[src/rtl/sync_pkg.sv]
// Shared FSM state encoding and default filter length for the debounce block.
package sync_pkg;

    typedef enum logic [1:0] {
        STABLE_LO = 2'd0,
        CHK_HI    = 2'd1,
        STABLE_HI = 2'd2,
        CHK_LO    = 2'd3
    } debounce_state_e;

    localparam int STABLE_CYCLES_DEF = 16;

endpackage

[src/rtl/sat_counter.sv]
// Saturating up-counter with synchronous clear; clear wins over increment.
// Latency: count updates on the edge after inc/clr.
// Backpressure: none, holds at all-ones until cleared.
module sat_counter #(
    parameter int W = 8
) (
    input  logic         clk,
    input  logic         rst_n,
    input  logic         inc,
    input  logic         clr,
    output logic [W-1:0] cnt
);

    always_ff @(posedge clk or negedge rst_n) begin
        if (!rst_n) begin
            cnt <= '0;
        end else if (clr) begin
            cnt <= '0;
        end else if (inc && (cnt != '1)) begin
            cnt <= cnt + 1'b1;
        end
    end

endmodule

[src/rtl/sync_debounce_edge.sv]
// Debounces a pre-synchronized level and emits one-cycle rise/fall pulses.
// Latency: db_out flips on the edge where the new level is seen STABLE_CYCLES+1 times in a row.
// Backpressure: none; en=0 aborts any pending check and freezes db_out.
module sync_debounce_edge
    import sync_pkg::*;
#(
    parameter int STABLE_CYCLES = STABLE_CYCLES_DEF,
    parameter int GLITCH_W      = 8
) (
    input  logic                clk,
    input  logic                rst_n,
    input  logic                sync_in,
    input  logic                en,
    input  logic                glitch_clr,
    output logic                db_out,
    output logic                rise_pulse,
    output logic                fall_pulse,
    output logic [GLITCH_W-1:0] glitch_cnt
);

    localparam int CNT_W = $clog2(STABLE_CYCLES + 1);
    localparam logic [CNT_W-1:0] CNT_LAST = CNT_W'(STABLE_CYCLES - 1);

    if (STABLE_CYCLES < 1 || STABLE_CYCLES > 65535) begin : g_bad_cfg
        $error("sync_debounce_edge: STABLE_CYCLES must be in 1..65535");
    end

    debounce_state_e  state;
    logic [CNT_W-1:0] cnt;
    logic             glitch_inc;

    // A check is only a glitch if it dies while the filter is enabled.
    always_comb begin
        glitch_inc = 1'b0;
        if (en) begin
            glitch_inc = ((state == CHK_HI) && !sync_in) ||
                         ((state == CHK_LO) &&  sync_in);
        end
    end

    always_ff @(posedge clk or negedge rst_n) begin
        if (!rst_n) begin
            state      <= STABLE_LO;
            cnt        <= '0;
            db_out     <= 1'b0;
            rise_pulse <= 1'b0;
            fall_pulse <= 1'b0;
        end else begin
            rise_pulse <= 1'b0;
            fall_pulse <= 1'b0;
            case (state)
                STABLE_LO: begin
                    if (en && sync_in) begin
                        state <= CHK_HI;
                        cnt   <= '0;
                    end
                end
                CHK_HI: begin
                    if (!en || !sync_in) begin
                        state <= STABLE_LO;
                        cnt   <= '0;
                    end else if (cnt == CNT_LAST) begin
                        state      <= STABLE_HI;
                        cnt        <= '0;
                        db_out     <= 1'b1;
                        rise_pulse <= 1'b1;
                    end else begin
                        cnt <= cnt + 1'b1;
                    end
                end
                STABLE_HI: begin
                    if (en && !sync_in) begin
                        state <= CHK_LO;
                        cnt   <= '0;
                    end
                end
                CHK_LO: begin
                    if (!en || sync_in) begin
                        state <= STABLE_HI;
                        cnt   <= '0;
                    end else if (cnt == CNT_LAST) begin
                        state      <= STABLE_LO;
                        cnt        <= '0;
                        db_out     <= 1'b0;
                        fall_pulse <= 1'b1;
                    end else begin
                        cnt <= cnt + 1'b1;
                    end
                end
                default: begin
                    state <= STABLE_LO;
                    cnt   <= '0;
                end
            endcase
        end
    end

    sat_counter #(
        .W(GLITCH_W)
    ) u_glitch_cnt (
        .clk  (clk),
        .rst_n(rst_n),
        .inc  (glitch_inc),
        .clr  (glitch_clr),
        .cnt  (glitch_cnt)
    );

endmodule

[config.mk]
export PLATFORM = ihp-sg13g2
export DESIGN_NAME = sync_debounce_edge
export DESIGN_NICKNAME = d
export VERILOG_FILES = /design/src/rtl/sync_pkg.sv /design/src/rtl/sat_counter.sv /design/src/rtl/sync_debounce_edge.sv
export SDC_FILE = /design/constraint.sdc
export NUM_CORES = 1
export LEC_CHECK = 0
export BUFFER_PORTS_ARGS = -buffer_cell sg13g2_buf_2
export CAP_MARGIN = 20
export CORE_AREA = 30 30 93 96
export CTS_CLUSTER_SIZE = 8
export DETAILED_ROUTE_END_ITERATION = 12
export DIE_AREA = 0 0 123 126
export HOLD_SLACK_MARGIN = 0.08
export PLACE_DENSITY_LB_ADDON = 0.25
export SYNTH_ARGS = -nofsm -noshare
export SYNTH_HDL_FRONTEND = slang
export SYNTH_SLANG_ARGS = --single-unit
[constraint.sdc]
create_clock -name clk -period 1.5 [get_ports clk]
set_clock_uncertainty 0.05 [all_clocks]
set_input_delay 0.3 -clock clk [delete_from_list [all_inputs] [get_ports clk]]
set_output_delay 0.3 -clock clk [all_outputs]
set_load 0.01 [all_outputs]
==> flow_metrics.py, run 1 <==
metrics = {
    "status": {
        "status": "finished clean",
    },
    "clock_network": {
        "cts_inserted_buffers": 5,
        "clockBufferDepth": 2,
        "worstSkewPairLatency_ps": 190,
        "cts_tree": "done",
        "cts_sinks": 18,
        "clkTransAtPathRegs_ps": 60,
        "htreeDepth": 2,
        "post-cts-setup-buffers": 0,
        "clockRootBuffer": "buf_2",
        "cts_resized": 0,
        "hold_buffers": 0,
    },
    "pwr": {
        "pwr-share-seq": 0.763,
        "p_leak_nw": 142,
        "switching_share": 0.149,
        "combPwrFrac": 0.033,
        "switching_power_mw": 0.127,
        "p_int_mw": 0.730,
        "peakVddDrop_mv": 1.70,
        "clkPwrFrac": 0.204,
        "power.density_nw_per_um2": 478,
    },
    "drt": {
        "wl_metal2_um": 1520,
        "dr.pass1.iters": 4,
        "wire_per_inst_um": 22.3,
        "via_per_inst": 5.83,
        "drtAntennaViolNets": 0,
        "drt_iter0_drc": 29,
        "vias": 682,
        "wirelength_um": 2610,
        "drc": 0,
        "dr_wl_metal4_um": 11,
        "wl_metal3_um": 1070,
    },
    "timing": {
        "setup_viol": 0,
        "max_slew_margin": 0.887,
        "period_needed_ps": 1130,
        "tns_ps": 0,
        "fin_crit_sh": 0.755,
        "worst_pin_slew_ps": 284,
        "drv_slew": 0,
        "drv_fanout": 0,
        "hold_violations": 0,
        "rsz0062_at_grt": "no",
        "clock.fmax_mhz": 883,
    },
    "cells_and_area": {
        "n_fill_cell": 251,
        "final_common_cell": "buf_2",
        "drive_gt1_frac": 0.188,
        "layout.cells.non_filler": 117,
        "antenna_cells": 0,
        "multi_input_area_sq_um": 659,
        "seq_area_sq_um": 882,
        "layout.nets": 122,
        "area_growth_pct": 12.4,
        "mostFrequentLayoutCells": "buf_2, dfrbpq_1, nand2_1",
    },
    "floorplanning": {
        "start_util": 0.398,
        "io_pins": 16,
        "fp.dieArea_sq_um": 15500,
        "rows": 17,
        "taps": 0,
        "die_w_um": 123,
        "die_h_um": 126,
        "core_area_sq_um": 4010,
    },
    "worst_hold_path": {
        "whs_endpoint": "fall_pulse$_DFF_PN0_",
        "hold_path_depth": 2,
        "min_from": "sync_in",
        "hold_path.class": "input pin to flip-flop",
    },
    "worst_setup_path": {
        "endpoint_kind": "flip-flop",
        "reg2reg_depth": 4,
        "required_ps": 1530,
        "r2r-end": "u_glitch_cnt.cnt[4]$_DFFE_PN0P_",
        "crit_fanout": 8,
        "arrival_ps": 1160,
        "crit_type": "flip-flop to flip-flop",
        "crit_start": "state[1]$_DFFE_PN0P_",
        "ff2ff_setup_slack_ps": 370,
        "regToRegStartpoint": "state[1]$_DFFE_PN0P_",
        "critPathLaunchType": "flip-flop",
    },
    "global_route": {
        "track_usage": 0.0252,
        "grt_pass1_vias": 693,
        "grt_first_pass_wirelength_um": 4240,
        "grt_max_degree": 9,
        "antenna_found_initial": 0,
        "grt.overflow.total": 0,
    },
    "synthesis": {
        "syn_area_sq_um": 1590,
        "yosysWarnings": 1,
        "syn_nets": 99,
        "synth_cell_types": 22,
        "ys_seq_area_frac": 0.553,
        "synthCells": 94,
        "syn_avg_cell_area_sq_um": 17.0,
        "synth-seq-cells": 18,
    },
    "placed_design": {
        "dpl.hpwl_um": 2060,
        "placed_cells": 110,
        "portBuffers": 15,
        "gp_congestion": 0.476,
    },
    "job": {
        "drv_cap": 0,
    },
}
## worst max path at each step
stage	end	slack, ps
2_1_floorplan	db_out$_DFFE_PN0P_	400
3_5_place_dp	u_glitch_cnt.cnt[4]$_DFFE_PN0P_	230
5_1_grt	u_glitch_cnt.cnt[4]$_DFFE_PN0P_	250
6_report	u_glitch_cnt.cnt[4]$_DFFE_PN0P_	370
4_1_cts	u_glitch_cnt.cnt[6]$_DFFE_PN0P_	340
3_3_place_gp	u_glitch_cnt.cnt[4]$_DFFE_PN0P_	240
## power by group through the flow
stage	combinational (mW)	clock [mW]	sequential [mW]
2_1_floorplan	0.0132	0	0.664
3_3_place_gp	0.0282	0	0.664
3_5_place_dp	0.0286	0	0.665
4_1_cts	0.0288	0.183	0.653
5_1_grt	0.0316	0.202	0.652
6_report	0.0283	0.175	0.654
## cell usage after synthesis, drive strengths merged
cell type / n / area (sq um)
a21o: 1 / 12.7
a21oi: 7 / 63.5
nand3b: 1 / 12.7
nor2: 5 / 36.3
xnor2: 2 / 29.0
nand4: 3 / 32.7
nor4: 1 / 21.8
nor2b: 2 / 18.1
nor3: 9 / 81.6
o21ai: 8 / 72.6
nand2: 11 / 83.5
buf: 2 / 16.3
or2: 1 / 9.07
and4: 2 / 29.0
nand3: 8 / 72.6
xor2: 2 / 29.0
and2: 2 / 18.1
inv: 7 / 38.1
mux2: 2 / 36.3
dfrbpq: 18 / 882
## state kept, by name (all words and copies together) (netlist names)
| name | flops |
|---|---|
| rise_pulse | 1 |
| db_out | 1 |
| u_glitch_cnt.cnt | 8 |
| state | 2 |
| fall_pulse | 1 |
| cnt | 5 |
## per-layer routing
layer	vias up	global-route usage	share of wire
Metal1	386	-	-
Metal2	288	0.0675	0.58
Metal3	6	0.0371	0.41
Metal4	2	0	0.0042
Metal5	-	0	0.0019
## cell type report
type | count | area share
clock inverter | 2 | 0.00607
multi-input combinational | 67 | 0.367
inverter | 7 | 0.0213
sequential | 18 | 0.492
timing repair buffer | 18 | 0.0881
clock buffer | 5 | 0.0253
## cell families after synthesis
group | share of synthesized area
xor gates and xnor gates | 0.0364
buffers and inverters | 0.0341
muxes | 0.0228
and+or+nand+nor | 0.261
AOI/OAI and AO/OA | 0.0933
DFF | 0.553
## through the flow
stage                     area [sq um]  hold WS [ps]  total power, mW   util  worst slack, ps
after global placement            1740           220            0.693  0.433              241
after global routing              1790           190            0.886  0.447              246
final                             1790           210            0.857  0.447              367
after floorplan                   1590           205            0.677      -              400
after detailed placement          1740           221            0.693  0.433              226
after CTS                         1790           201            0.865  0.447              344
## critical path, cell delays in order, from the launching register on
cell	delay, ps
dfrbpq_1	220
xor2_1	200
nor3_1	290
and4_1	220
nor3_1	40
(Power assumes the default switching activity.)
==> inputs of run 2 (changes only) <==
Clock period 1.5 ns to 1 ns, I/O delays scaled along.
==> flow_metrics.py, run 2 (same netlist as run 1, synthesis figures left out) <==
metrics = {
    "timing": {
        "max_slew_margin": 0.910,
        "fin_crit_sh": 0.998,
        "period_needed_ps": 998,
        "drv_slew": 0,
        "setup_viol": 0,
        "clock.fmax_mhz": 1000,
        "rsz0062_at_grt": "yes",
        "worst_pin_slew_ps": 226,
        "hold_violations": 0,
        "drv_fanout": 0,
        "tns_ps": 0,
    },
    "floorplanning": {
        "die_w_um": 123,
        "start_util": 0.398,
        "fp.dieArea_sq_um": 15500,
        "io_pins": 16,
        "taps": 0,
        "die_h_um": 126,
        "core_area_sq_um": 4010,
        "rows": 17,
    },
    "cells_and_area": {
        "mostFrequentLayoutCells": "buf_2, buf_1, dfrbpq_1",
        "final_common_cell": "buf_2",
        "top_regs": "u_glitch_cnt.cnt: 8 flops, cnt: 5 flops, state: 2 flops",
        "final_area_sq_um": 1970,
        "area_growth_pct": 23.2,
        "largest_reg_flops": 8,
        "layout.cells.non_filler": 136,
        "antenna_cells": 0,
        "top_register": "u_glitch_cnt.cnt",
        "layout.nets": 141,
        "drive_gt1_frac": 0.250,
    },
    "drt": {
        "vias": 772,
        "drt_iter0_drc": 25,
        "wire_per_inst_um": 21.3,
        "drc": 0,
        "wirelength_um": 2900,
        "dr.pass1.iters": 4,
        "via_per_inst": 5.68,
        "drtAntennaViolNets": 0,
    },
    "pwr": {
        "peakVddDrop_mv": 3.40,
        "power.density_nw_per_um2": 658,
        "switching_power_mw": 0.191,
        "p_leak_nw": 134,
        "clkPwrFrac": 0.199,
        "combPwrFrac": 0.044,
        "p_int_mw": 1.10,
        "switching_share": 0.148,
        "pwr-share-seq": 0.757,
    },
    "placed_design": {
        "dpl.hpwl_um": 2280,
        "place_area_sq_um": 1870,
        "gp_congestion": 0.488,
        "placed_cells": 128,
        "portBuffers": 15,
    },
    "worst_setup_path": {
        "critPathLaunchType": "flip-flop",
        "required_ps": 1030,
        "crit_fanout": 5,
        "arrival_ps": 1030,
        "path_cells": "xor2_1, nor4_2, buf_2, and4_1, nor3_1",
        "endpoint_kind": "flip-flop",
        "cpPeakStageDelay_ps": 200,
        "crit_type": "flip-flop to flip-flop",
        "cp_slowest_cell": "dfrbpq_2",
    },
    "clock_network": {
        "hold_buffers": 0,
        "clkTransAtPathRegs_ps": 60,
        "cts_tree": "done",
        "cts_sinks": 18,
        "htreeDepth": 2,
        "clockBufferDepth": 2,
        "worstSkewPairLatency_ps": 190,
        "cts_inserted_buffers": 5,
        "clockRootBuffer": "buf_2",
    },
    "job": {
        "drv_cap": 0,
    },
    "global_route": {
        "grt_pass1_vias": 798,
        "antenna_found_initial": 0,
        "grt_max_degree": 9,
        "track_usage": 0.0267,
        "grt.overflow.total": 0,
        "grt_first_pass_wirelength_um": 4630,
    },
    "worst_hold_path": {
        "hold_path.class": "input pin to flip-flop",
    },
    "status": {
        "status": "finished clean",
    },
}
-- run 2: worst max-delay path: cells and delay by family, from the launching register on --
family / cells / cell delay (ps)
simple gates: 3 / 360
xor+xnor: 1 / 150
flops: 1 / 200
buf+inv: 1 / 130
-- run 2: routing by layer --
layer | wire [um] | GRT usage | vias to the layer above
Metal2 | 1680 | 0.0678 | 339
Metal5 | 0 | 0 | -
Metal3 | 1180 | 0.0421 | 9
Metal4 | 34 | 0 | 0
Metal1 | - | - | 424
-- run 2: through the flow --
step / hold slack (ps) / setup WS, ps / total power [mW] / utilization
detailed placement: 226 / -92.2 / 1.05 / 0.467
global route: 108 / -50.2 / 1.33 / 0.490
CTS: 114 / 0.280 / 1.30 / 0.482
finish: 124 / 1.55 / 1.29 / 0.490
global placement: 223 / -71.1 / 1.05 / 0.467
floorplan: 203 / 1.01 / 1.02 / -
-- run 2: final timing paths --
| path | startpoint | end | cells past startpoint | slack [ps] |
|---|---|---|---|---|
| setup / recovery | state[1]$_DFFE_PN0P_ | u_glitch_cnt.cnt[6]$_DFFE_PN0P_ | 5 | 2 |
| hold / removal | glitch_clr | u_glitch_cnt.cnt[5]$_DFFE_PN0P_ | 2 | 120 |
| setup reg to reg | state[1]$_DFFE_PN0P_ | u_glitch_cnt.cnt[6]$_DFFE_PN0P_ | 5 | 2 |
| hold reg to reg | cnt[4]$_DFFE_PN0P_ | cnt[4]$_DFFE_PN0P_ | 1 | 250 |
| max in group asynchronous | rst_n | u_glitch_cnt.cnt[4]$_DFFE_PN0P_ | 2 | 510 |
| min in group asynchronous | rst_n | cnt[2]$_DFFE_PN0P_ | 1 | 190 |
-- run 2: repair_timing --
item                                    4_1_cts  5_1_grt
setup buffers                                 0        2
endpoints found under the setup margin        2       15
resized for setup                             1        6
pin swaps                                     2        5
-- run 2: area by class of cell --
type	instances	area, sq um
inverters	7	38.1
flip-flops and latches	18	885
fillers	242	2040
clock inverters	2	10.9
multi-input cells	67	680
repair buffers	37	305
clock buffers	5	45.4
-- run 2: power by group through the flow --
stage	combinational (mW)	sequential (mW)	clock, mW
after floorplan	0.0198	0.996	0
after global placement	0.0535	0.994	0
after detailed placement	0.0549	0.994	0
after CTS	0.0559	0.977	0.266
after global routing	0.0625	0.976	0.294
final	0.0568	0.979	0.258
